--- config.mk ---
export PLATFORM = asap7
export DESIGN_NAME = imem_loader_flat
export DESIGN_NICKNAME = d
export VERILOG_FILES = /design/src/rtl/imem_loader_if.sv /design/src/rtl/imem_loader.sv /design/src/flat_wrapper.sv
export SDC_FILE = /design/constraint.sdc
export NUM_CORES = 1
export LEC_CHECK = 0
export BUFFER_PORTS_ARGS = -buffer_cell BUFx4_ASAP7_75t_R
export CORE_MARGIN = 2.5
export CORE_UTILIZATION = 45
export CORNER = TC
export DETAILED_ROUTE_END_ITERATION = 6
export PLACE_DENSITY = 0.71
export SETUP_SLACK_MARGIN = 40.0
export SYNTH_ARGS = -nofsm -noshare
export SYNTH_HDL_FRONTEND = slang
export SYNTH_SLANG_ARGS = --single-unit
--- constraint.sdc ---
# times in ps, capacitances in fF
create_clock -name clk -period 630 [get_ports clk]
set_clock_uncertainty 5 [all_clocks]
set_input_delay 126 -clock clk [delete_from_list [all_inputs] [get_ports clk]]
set_output_delay 126 -clock clk [all_outputs]
set_load 0.5 [all_outputs]
--- src/rtl/imem_loader_if.sv ---
// Host byte stream plus instruction-memory address/write bus used by imem_loader.
// master = loader side, slave = host/memory side.
interface imem_loader_if;
  logic        in_valid;
  logic [7:0]  in_data;
  logic        in_ready;
  logic [31:0] mem_addr;
  logic        mem_we;
  logic [31:0] mem_wdata;

  modport master (input in_valid, in_data, output in_ready, mem_addr, mem_we, mem_wdata);
  modport slave  (output in_valid, in_data, input in_ready, mem_addr, mem_we, mem_wdata);
endinterface

--- src/rtl/imem_loader.sv ---
// Holds the core, assembles host bytes into little-endian words written from word 0, then releases it.
// Define IMEM_LOAD_CHECKSUM_EN to require a 32-bit sum trailer before the core is released.
module imem_loader #(
  parameter int DEPTH     = 1024,
  parameter int AW        = 10,
  parameter bit BOOT_HOLD = 1'b1
) (
  input  logic          clk,
  input  logic          reset,
  input  logic          load_start,
  input  logic [AW:0]   load_len,
  input  logic [31:0]   cpu_addr,
  imem_loader_if.master bus,
  output logic          cpu_hold,
  output logic          load_busy,
  output logic          load_done,
  output logic          load_err,
  output logic [AW:0]   words_written
);
  localparam logic [AW:0] DEPTH_W = (AW+1)'(DEPTH);
  localparam logic [AW:0] ONE     = (AW+1)'(1);

  typedef enum logic [2:0] {
    S_IDLE    = 3'd0,
    S_COLLECT = 3'd1,
    S_WRITE   = 3'd2,
`ifdef IMEM_LOAD_CHECKSUM_EN
    S_CHECK   = 3'd3,
`endif
    S_FINISH  = 3'd4
  } state_t;

  // Where the load goes once the last word has been written.
`ifdef IMEM_LOAD_CHECKSUM_EN
  localparam state_t S_TAIL = S_CHECK;
`else
  localparam state_t S_TAIL = S_FINISH;
`endif

  state_t      r_state, w_next;
  logic [AW:0] r_len, r_words;
  logic [1:0]  r_bcnt;
  logic [23:0] r_word;
  logic        r_hold, r_busy, r_done, r_we;
  logic [31:0] r_wdata;
  logic        w_in_ready, w_accept, w_last_byte;
  logic [31:0] w_word;
  logic [AW:0] w_len_sat;

`ifdef IMEM_LOAD_CHECKSUM_EN
  logic [31:0] r_sum;
  logic        r_err;
  assign w_in_ready = (r_state == S_COLLECT) || (r_state == S_CHECK);
`else
  assign w_in_ready = (r_state == S_COLLECT);
`endif

  assign w_accept    = bus.in_valid & w_in_ready;
  assign w_last_byte = w_accept & (r_bcnt == 2'd3);
  // r_word holds the three earlier bytes of the word; the incoming byte lands on top.
  assign w_word      = {bus.in_data, r_word};
  assign w_len_sat   = (load_len > DEPTH_W) ? DEPTH_W : load_len;

  assign bus.in_ready  = w_in_ready;
  assign bus.mem_addr  = (r_state == S_IDLE) ? cpu_addr
                                             : {{(30-AW){1'b0}}, r_words[AW-1:0], 2'b00};
  assign bus.mem_we    = r_we;
  assign bus.mem_wdata = r_wdata;
  assign cpu_hold      = r_hold;
  assign load_busy     = r_busy;
  assign load_done     = r_done;
  assign words_written = r_words;

  always_comb begin
    w_next = r_state;
    case (r_state)
      S_IDLE:    if (load_start) w_next = (w_len_sat == '0) ? S_TAIL : S_COLLECT;
      S_COLLECT: if (w_last_byte) w_next = S_WRITE;
      S_WRITE:   w_next = (r_words + ONE == r_len) ? S_TAIL : S_COLLECT;
`ifdef IMEM_LOAD_CHECKSUM_EN
      S_CHECK:   if (w_last_byte) w_next = (w_word == r_sum) ? S_FINISH : S_IDLE;
`endif
      S_FINISH:  w_next = S_IDLE;
      default:   w_next = S_IDLE;
    endcase
  end

  // Registered outputs are decoded from the next state so they line up with the state they describe.
  always_ff @(posedge clk) begin
    if (reset) begin
      r_state <= S_IDLE;
      r_len   <= '0;
      r_words <= '0;
      r_bcnt  <= '0;
      r_word  <= '0;
      r_hold  <= BOOT_HOLD;
      r_busy  <= 1'b0;
      r_done  <= 1'b0;
      r_we    <= 1'b0;
      r_wdata <= '0;
    end else begin
      r_state <= w_next;
      r_busy  <= (w_next != S_IDLE);
      r_done  <= (w_next == S_FINISH);
      r_we    <= (w_next == S_WRITE);
      if (w_accept) begin
        r_word <= w_word[31:8];
        r_bcnt <= r_bcnt + 2'd1;
      end
      case (r_state)
        S_IDLE: if (load_start) begin
          r_len   <= w_len_sat;
          r_words <= '0;
          r_bcnt  <= '0;
          r_hold  <= 1'b1;
        end
        S_COLLECT: if (w_last_byte) r_wdata <= w_word;
        S_WRITE:   r_words <= r_words + ONE;
        S_FINISH:  r_hold <= 1'b0;
        default: ;
      endcase
    end
  end

`ifdef IMEM_LOAD_CHECKSUM_EN
  // A failed trailer leaves cpu_hold set so the core never runs a corrupt image.
  always_ff @(posedge clk) begin
    if (reset) begin
      r_sum <= '0;
      r_err <= 1'b0;
    end else if (r_state == S_IDLE && load_start) begin
      r_sum <= '0;
      r_err <= 1'b0;
    end else if (r_state == S_WRITE) begin
      r_sum <= r_sum + r_wdata;
    end else if (r_state == S_CHECK && w_last_byte && w_word != r_sum) begin
      r_err <= 1'b1;
    end
  end
  assign load_err = r_err;
`else
  assign load_err = 1'b0;
`endif
endmodule

--- src/flat_wrapper.sv ---
// flat-port wrapper written by rule: the top's interface ports become plain ports
module imem_loader_flat 
#(
  parameter int DEPTH     = 1024,
  parameter int AW        = 10,
  parameter bit BOOT_HOLD = 1'b1
)
  (clk, reset, load_start, load_len, cpu_addr, cpu_hold, load_busy, load_done, load_err, words_written, bus_in_valid, bus_in_data, bus_in_ready, bus_mem_addr, bus_mem_we, bus_mem_wdata);
  imem_loader_if bus_i ();
  input  logic clk;
  input  logic reset;
  input  logic load_start;
  input  logic [AW:0] load_len;
  input  logic [31:0] cpu_addr;
  output logic cpu_hold;
  output logic load_busy;
  output logic load_done;
  output logic load_err;
  output logic [AW:0] words_written;
  input wire logic [$bits(bus_i.in_valid)-1:0] bus_in_valid;
  input wire logic [$bits(bus_i.in_data)-1:0] bus_in_data;
  output wire logic [$bits(bus_i.in_ready)-1:0] bus_in_ready;
  output wire logic [$bits(bus_i.mem_addr)-1:0] bus_mem_addr;
  output wire logic [$bits(bus_i.mem_we)-1:0] bus_mem_we;
  output wire logic [$bits(bus_i.mem_wdata)-1:0] bus_mem_wdata;
  assign bus_i.in_valid = bus_in_valid;
  assign bus_i.in_data = bus_in_data;
  assign bus_in_ready = bus_i.in_ready;
  assign bus_mem_addr = bus_i.mem_addr;
  assign bus_mem_we = bus_i.mem_we;
  assign bus_mem_wdata = bus_i.mem_wdata;
  imem_loader #(.DEPTH(DEPTH), .AW(AW), .BOOT_HOLD(BOOT_HOLD)) u_core (.clk(clk), .reset(reset), .load_start(load_start), .load_len(load_len), .cpu_addr(cpu_addr), .bus(bus_i), .cpu_hold(cpu_hold), .load_busy(load_busy), .load_done(load_done), .load_err(load_err), .words_written(words_written));
endmodule
==> results of run 1 <==
[worst paths after layout]
kind                                   startpoint                       to  cells after the start
worst min-delay path             u_core.r_bcnt[0]         u_core.r_bcnt[0]                      2
worst max-delay path            u_core.r_state[1]         bus_mem_addr[22]                      4
worst min register to register   u_core.r_bcnt[0]         u_core.r_bcnt[0]                      2
worst max register to register  u_core.r_state[1]  u_core.words_written[0]                      6
[cell families after synthesis]
family,after synthesis,share of synthesized area
and+or+nand+nor,161,0.236
buffers and inverters,117,0.105
AOI/OAI and AO/OA,113,0.207
DFF,85,0.408
xor gates and xnor gates,16,0.0425
other,1,0.000720
[state kept, by name, indices dropped and copies added, names as in the netlist]
| register | flops |
|---|---|
| u_core.r_state | 3 |
| u_core.r_bcnt | 2 |
| u_core.bus.mem_wdata | 32 |
| u_core.r_len | 11 |
| u_core.cpu_hold | 1 |
| u_core.r_word | 24 |
| u_core.words_written | 11 |
| u_core.load_busy | 1 |
[worst min-delay path: cells and delay by family (launching register included)]
family / cells / cell delay [ps]
DFF: 1 / 60
and+or+nand+nor: 2 / 27
[power breakdown]
group / switching, mW / leakage (nW) / internal [mW]
logic: 0.0186 / 56.8 / 0.0290
registers: 0.00310 / 18.7 / 0.164
clock network: 0.0584 / 2.73 / 0.0550
total: 0.0801 / 78.3 / 0.248
[layout by cell type, fill, tap and decap left out, types with 4 or more instances in the layout]
cell type	netlist	routed
XNOR2x2	14	14
OA211x2	60	60
NAND2x1	57	57
BUFx4	0	143
DFFHQNx1	85	85
AND3x1	14	14
AO21x1	21	21
AOI21x1	9	9
OR3x1	15	15
NOR2x1	18	18
OR2x2	17	17
INVx1	82	81
OA21x2	13	13
AND2x2	28	28
OR4x1	6	6
AO32x1	4	4
[routing by layer]
layer / up-vias / share of wire / GRT usage
M3: 256 / 0.37 / 0.0956
M2: 2326 / 0.44 / 0.151
M5: 0 / 0.060 / 0.0279
M4: 63 / 0.13 / 0.0388
M6: 0 / 0 / 0
M1: 1828 / - / -
M7: - / 0 / 0
[through the flow]
step	power, mW	area, µm²
2_1_floorplan	0.202	60.7
3_3_place_gp	0.222	74.3
3_5_place_dp	0.222	74.3
4_1_cts	0.331	76.6
5_1_grt	0.338	76.6
6_report	0.328	76.6
[layout make-up]
class,instances,area (µm²)
flip-flops and latches,85,24.8
multi-input cells,290,29.5
tie cells,1,0.0437
inverters,82,3.60
repair buffers,137,13.9
clock inverters,4,0.612
well taps,84,2.45
clock buffers,12,1.68
fillers,711,54.4
==> results.md, run 1 <==
- Fin. Hold Viols: 0
- Ys Warns: 1
- Fin cells: ~700
- Pwr Density: between 4000 and 5000 mW/mm²
- Final Util: 0.585
- Critical path's slowest cell: AND3x1
- Drt first-iter violations: 174
- Layout area overhead: 26.2%
- CP startpoint kind: register
- Overflow after GRT: 0
- CTS H-tree lvls: 3
- Unique masters post-synth: 28
- Core area: ~130 µm²
- Post-synth net total: between 500 and 600
- Routed wire length: approximately 1400 µm
- Placer Congestion: 0.561
- PostCTS Resize Cnt: 0
- F_max: 2000 MHz
- FFs w/ async S/R, synth: 0
- Io pins: ~140
- Wl on M2: roughly 640 µm
- Via/cell ratio: approximately 6.4
- Largest net degree at the start of global routing: 74
- Final period util: 0.795
- Site Rows: 42
- TritonCTS clock tree: built
- Dominant cell by count in the synthesized netlist: DFFHQNx1
- Initial Util: 0.464
- Leakage: between 70 and 80 nW
- Relative slew margins: 0.253
- Skew-Pair Late Insertion Delay: between 60 and 70 ps
- Min Tclk post-route: ~500 ps
- Die height: about 17 µm
- CP cell instances: AND3x1, BUFx3, AND2x2, BUFx4
- CP Max Fanout: 32
- CTS root buf: BUFx4
- CP delay by family, top: simple AND/OR/NAND/NOR gates
- Die area: 276 µm²
- GRT Overall Usage: 0.0630
- Port buffer count: ~130
- Num CTS Buffers: 9
- Avg Synthesized Cell Area: between 0.1 and 0.15 µm²
- Bufs and invs on worst path: 2
- Seq/Total Area, Yosys: 0.408
- WL M4: about 190 µm
- Critical Path End Type: output pin
- Syn Inst Count: 493
- Max-cap violations: 0
- Slew @ Worst Pin: ~240 ps
- Yosys top cell by area: DFFHQNx1
- Setup CP Type: reg2out
- Per-cell routed wire length: about 2.1 µm
- Top FF cell, synth: DFFHQNx1
- Hold-fix buffers at CTS: 0
- Placed cells: approximately 680
- Drt pass-1 iters: 4
- Total Neg Setup Slack: 0 ps
- Place WS: slightly below 200 ps
- Post-CTS setup buffer count: 0
- Post-DP HPWL: approximately 1100 µm
- Final setup violation count: 0
- Clock-pin slew on the worst setup and hold paths: ~26 ps
- WP data arrival: roughly 370 ps
- First-pass GRT wire length: 2240 µm
- Remaining antenna violation count after routing: 0
- Clk sinks: between 80 and 90
- DR vias: 4473
- Vias in the first global route: just over 4k
- Final nets: around 660
- Peak supply drop: 2110 µV
- Clock Tree Buf Depth: 2
- # diodes: 0
- Synth top area cells: DFFHQNx1 (41%), OA211x2 (12%), NAND2x1 (8.2%)
- WL M3: 536 µm
- Flops & latches, synth: 85
- RSZ-0062 raised after global routing: no
- Mapped Area: 60.7 µm²
- R2R Setup Slk: around 220 ps
- CP Data Required Time: approximately 500 ps
- Top cells by count, synth: DFFHQNx1 (85), INVx1 (82), OA211x2 (60)
- Setup WS post-layout: around 130 ps
- Min Hold Slack: 65.0 ps
- Share of cells above drive strength 1: 0.470
- Max Slew Vio Count: 0
- Crit path largest cell delay: approximately 120 ps
- Share of the synthesized area in the top cell type: 0.408
- Status: finished, final reports clean
- Hold WC Path Type: reg2reg
- DRC violations left: 0
- Chip Width: roughly 17 µm
No activity file was read; power rests on OpenSTA's default activity.
==> inputs of run 2 (changes only) <==
PLACE_DENSITY = 0.74   (was 0.71)
clock period = 410 ps   (was 630 ps; I/O delays follow)
==> run 2 against run 1 <==
Core utilization grew 1.5 points. Die area is the same. Highest routed layer unchanged. Clock power grew 98%. Largest power group unchanged. Via count grew 0.94%. Worst setup slack lost 79 ps.
==> results.md, run 2 (synthesized netlist as in run 1, its figures left out) <==
- CP Launch Point: u_core.r_state[2]
- RSZ-0062 raised after global routing: no
- Initial Util: 0.464
- CP startpoint kind: register
- Max-cap violations: 0
- Total Neg Setup Slack: 0 ps
- Final setup violation count: 0
- Critical Path End Type: output pin
- Post-DP HPWL: about 1200 µm
- Relative slew margins: 0.641
- Final Util: 0.600
- Layout area overhead: 29.5%
- CP Data Required Time: 323 ps
- Reg-to-Reg Start: u_core.r_state[0]
- TritonCTS clock tree: built
- Critical path's slowest cell: DFFHQNx1
- Max reg flops: 32
- Highest-count cells in the layout ignoring fill and taps: BUFx4 (144), DFFHQNx1 (85), INVx1 (81), OA211x2 (60), NAND2x1 (57)
- Fin cells: 705
- Fin area: between 70 and 80 µm²
- Share of cells above drive strength 1: 0.480
- Reg2Reg Depth: 8
- Clk sinks: between 80 and 90
- Remaining antenna violation count after routing: 0
- Overflow after GRT: 0
- Clock Tree Buf Depth: 2
- WP data arrival: 273 ps
- DR vias: between 4k and 5k
- Final nets: approximately 670
- GRT Overall Usage: 0.0634
- Io pins: ~140
- # diodes: 0
- Per-cell routed wire length: between 2 and 2.5 µm
- Total chip power: roughly 560 µW
- CP Max Fanout: 22
- Hold WC Path Type: in2reg
- Pwr Density: between 7000 and 8000 mW/mm²
- CTS H-tree lvls: 3
- Placed cells: ~690
- Skew-Pair Late Insertion Delay: 65 ps
- Num CTS Buffers: 9
- Peak supply drop: 3630 µV
- Site Rows: 42
- CP cell instances: AND3x4, BUFx4, AO21x1, BUFx4
- Min Tclk post-route: roughly 360 ps
- Clock-pin slew on the worst setup and hold paths: between 20 and 30 ps
- R2R Setup Slk: between 50 and 60 ps
- Placer Congestion: around 0.57
- F_max: approximately 2800 MHz
- Area of placed instances: 75.1 µm²
- First-pass GRT wire length: 2260 µm
- Core area: between 100 and 150 µm²
- Port buffer count: around 130
- DRC violations left: 0
- Fin. Hold Viols: 0
- Hold-fix buffers at CTS: 0
- Final period util: 0.879
- Drt first-iter violations: 135
- Reg2Reg Capture Point: u_core.bus.mem_wdata[8]
- Status: finished, final reports clean
- Routed wire length: 1500 µm
- Slew @ Worst Pin: around 110 ps
- Setup CP Type: reg2out
- Leakage: between 80 and 90 nW
- Crit path largest cell delay: around 70 ps
- Drt pass-1 iters: 4
- CP most frequent cell: BUFx4
- Vias in the first global route: roughly 4.1k
- Die area: between 200 and 300 µm²
- End of the critical path: bus_mem_addr[2]
- Max Slew Vio Count: 0
- Via/cell ratio: 6.40
- Die height: ~17 µm
- Chip Width: between 15 and 20 µm
- CTS root buf: BUFx4
- Largest net degree at the start of global routing: 48
- Commonest non-fill, non-tap cell in the layout: BUFx4
## run 2: worst max-delay path: cells and delay by family (launching register included)
kind | cells | cell delay [ps]
and+or+nand+nor | 1 | 41
DFF | 1 | 70
buffers and inverters | 2 | 67
AOI/OAI and AO/OA | 1 | 27
## run 2: routing by layer
| layer | global-route usage | routed length [µm] |
|---|---|---|
| M6 | 0 | 0 |
| M4 | 0.0332 | 177 |
| M3 | 0.102 | 582 |
| M2 | 0.151 | 653 |
| M5 | 0.0276 | 83 |
| M7 | 0 | 0 |
## run 2: final cells by class
type / instances / area (µm²)
multi-input cells: 290 / 29.6
fillers: 686 / 52.4
clock inverters: 3 / 0.583
repair buffers: 147 / 15.1
well taps: 84 / 2.45
flip-flops and latches: 85 / 24.8
clock buffers: 13 / 2.43
tie cells: 1 / 0.0437
inverters: 82 / 3.60
## run 2: what timing repair did
action	CTS	global route
endpoints found under the setup margin	4	10
cloned	0	1
setup buffers	0	3
resized for setup	2	2
pin swaps	0	1
## run 2: stage by stage
| step | setup WS (ps) | hold slack (ps) |
|---|---|---|
| 2_1_floorplan | 98.0 | 61.3 |
| 3_3_place_gp | 79.4 | 63.1 |
| 3_5_place_dp | 74.1 | 65.0 |
| 4_1_cts | 43.7 | 35.2 |
| 5_1_grt | 38.7 | 33.4 |
| 6_report | 49.7 | 37.2 |
## run 2: how the worst min path moves through the flow
stage | startpoint | endpoint | slack (ps) | cells after the start
final | load_len[2] | u_core.r_len[2] | 37 | 2
after global routing | load_len[6] | u_core.r_len[6] | 33 | 2
after CTS | load_len[2] | u_core.r_len[2] | 35 | 2
after detailed placement | u_core.r_bcnt[0] | u_core.r_bcnt[0] | 65 | 2
after global placement | u_core.r_bcnt[0] | u_core.r_bcnt[0] | 63 | 2
after floorplan | u_core.r_bcnt[0] | u_core.r_bcnt[0] | 61 | 2
## run 2: power by group
part | switching, mW | internal [mW]
Combinational | 0.0295 | 0.0459
Sequential | 0.00466 | 0.252
Clock | 0.0958 | 0.128
Total | 0.130 | 0.426
==> inputs of run 3 (changes only) <==
CORE_UTILIZATION = 35   (was 45)
PLACE_DENSITY = not set   (was 0.74)
==> run 3 against run 2 <==
Sequential share of layout area grew 0.076 points. Register-to-register slack better by 10 ps. Power shrank 4.9%. Sequential cell count did not move. Clock-buffer cell count stayed put. First-iteration DRC count decreased by 5.9%. Global-route usage shrank 0.93 points. Final cell count increased by 1.7%. Non-clock buffer count unchanged. Critical endpoint is now bus_mem_addr[4]. Largest cell class unchanged.
==> results.md, run 3 (synthesized netlist as in run 1, its figures left out) <==
- Status: finished, final reports clean
- First-pass GRT wire length: roughly 2300 µm
- Fin cells: between 700 and 800
- Core area: between 150 and 200 µm²
- GRT Overall Usage: 0.0541
- FILL cells: roughly 880
- CP startpoint kind: register
- Per-cell routed wire length: 2.11 µm
- Io pins: about 140
- Max reg flops: 32
- RSZ-0062 raised after global routing: no
- Layout area overhead: 29.2%
- Pint: slightly above 400 µW
- Logic gate share of total power: 0.141
- CP Max Fanout: between 40 and 50
- Switching part of the total: 0.237
- CP Data Required Time: between 300 and 400 ps
- Flop pwr share: 0.486
- Min Hold Slack: 37.7 ps
- Chip Width: approximately 18 µm
- Num CTS Buffers: 9
- Final period util: 0.897
- R2R Setup Slk: 66 ps
- Drt first-iter violations: between 100 and 150
- Leakage: 81.5 nW
- Largest net degree at the start of global routing: 53
- Setup CP Type: reg2out
- Hold WC Path Type: in2reg
- Share of cells above drive strength 1: 0.478
- Max Slew Vio Count: 0
- Clk sinks: 85
- Max-cap violations: 0
- Port buffer count: ~130
- Min Tclk post-route: 368 ps
- Place WS: about 74 ps
- Relative slew margins: 0.673
- # diodes: 0
- Placer Congestion: approximately 0.52
- WP data arrival: between 200 and 300 ps
- Seq. cell area: around 25 µm²
- Total chip power: 529 µW
- Post-DP HPWL: around 1200 µm
- DRC violations left: 0
- Initial Util: 0.357
- Clock Tree Buf Depth: 2
- F_max: ~2700 MHz
- Placed cells: between 600 and 700
- Pwr Density: slightly below 7000 mW/mm²
- Setup WS post-layout: between 40 and 50 ps
- Highest-count cells in the layout ignoring fill and taps: BUFx4 (143), DFFHQNx1 (85), INVx1 (81), OA211x2 (60), NAND2x1 (57)
- Multi-input logic area: a little under 30 µm²
- Commonest non-fill, non-tap cell in the layout: BUFx4
- Peak supply drop: 2140 µV
- Via/cell ratio: 6.30
- Die height: between 15 and 20 µm
- Fin. Hold Viols: 0
- TritonCTS clock tree: built
- P_sw: ~130 µW
- Final setup violation count: 0
- Total Neg Setup Slack: 0 ps
- Critical Path End Type: output pin
- Skew-Pair Late Insertion Delay: 65 ps
- DR vias: 4514
- Final nets: 671
- Clock-pin slew on the worst setup and hold paths: around 28 ps
- Remaining antenna violation count after routing: 0
- Routed wire length: 1520 µm
- Site Rows: 48
- CTS root buf: BUFx4
- Slew @ Worst Pin: approximately 100 ps
- CTS H-tree lvls: 3
- Die area: 330 µm²
- Drt pass-1 iters: 3
- Clock power share: 0.373
- Vias in the first global route: between 4k and 5k
- Overflow after GRT: 0
## run 3: layout make-up
class                   count  share of cell area
multi-input cells         290               0.376
clock buffers              13              0.0264
repair buffers            147               0.192
tie cells                   1            0.000557
flip-flops and latches     85               0.316
well taps                  96              0.0357
inverters                  82              0.0459
clock inverters             3             0.00687
## run 3: path summary, 6_finish.rpt
path	startpoint	endpoint	cells after the start
max	u_core.r_state[2]	bus_mem_addr[4]	5
min	load_len[6]	u_core.r_len[6]	2
max reg2reg	u_core.r_state[0]	u_core.bus.mem_wdata[9]	8
min reg2reg	u_core.r_bcnt[0]	u_core.r_bcnt[0]	2
## run 3: through the flow
step,util,cell area (µm²)
2_1_floorplan,-,60.7
3_3_place_gp,0.443,75.4
3_5_place_dp,0.443,75.4
4_1_cts,0.459,78.1
5_1_grt,0.461,78.5
6_report,0.461,78.5
## run 3: power groups by stage
stage,combinational (mW),clock [mW],sequential [mW]
after global routing,0.0786,0.208,0.257
after CTS,0.0747,0.199,0.257
after global placement,0.0739,0,0.268
after detailed placement,0.0743,0,0.268
after floorplan,0.0428,0,0.267
final,0.0747,0.197,0.257
## run 3: what timing repair did
action | CTS | global route
setup endpoints to repair | 32 | 14
pin swaps | 0 | 0
setup buffers | 0 | 4
hold buffers | 0 | 0
gates resized for setup | 4 | 2
## run 3: metal layers
layer  part of all wire  track usage  vias up  wire length (µm)
M7                    0            0        -                 0
M1                    -            -     1848                 -
M5                0.063       0.0246        2                96
M3                 0.42       0.0945      249               635
M4                 0.12       0.0256       73               177
M2                 0.40        0.122     2342               606
M6                    0            0        0                 0
## run 3: critical path, stage by stage (launching register included)
cell      delay, ps
DFFHQNx1         64
AND3x1           32
BUFx10           28
NOR2x1           21
AO21x1           25
BUFx4            26
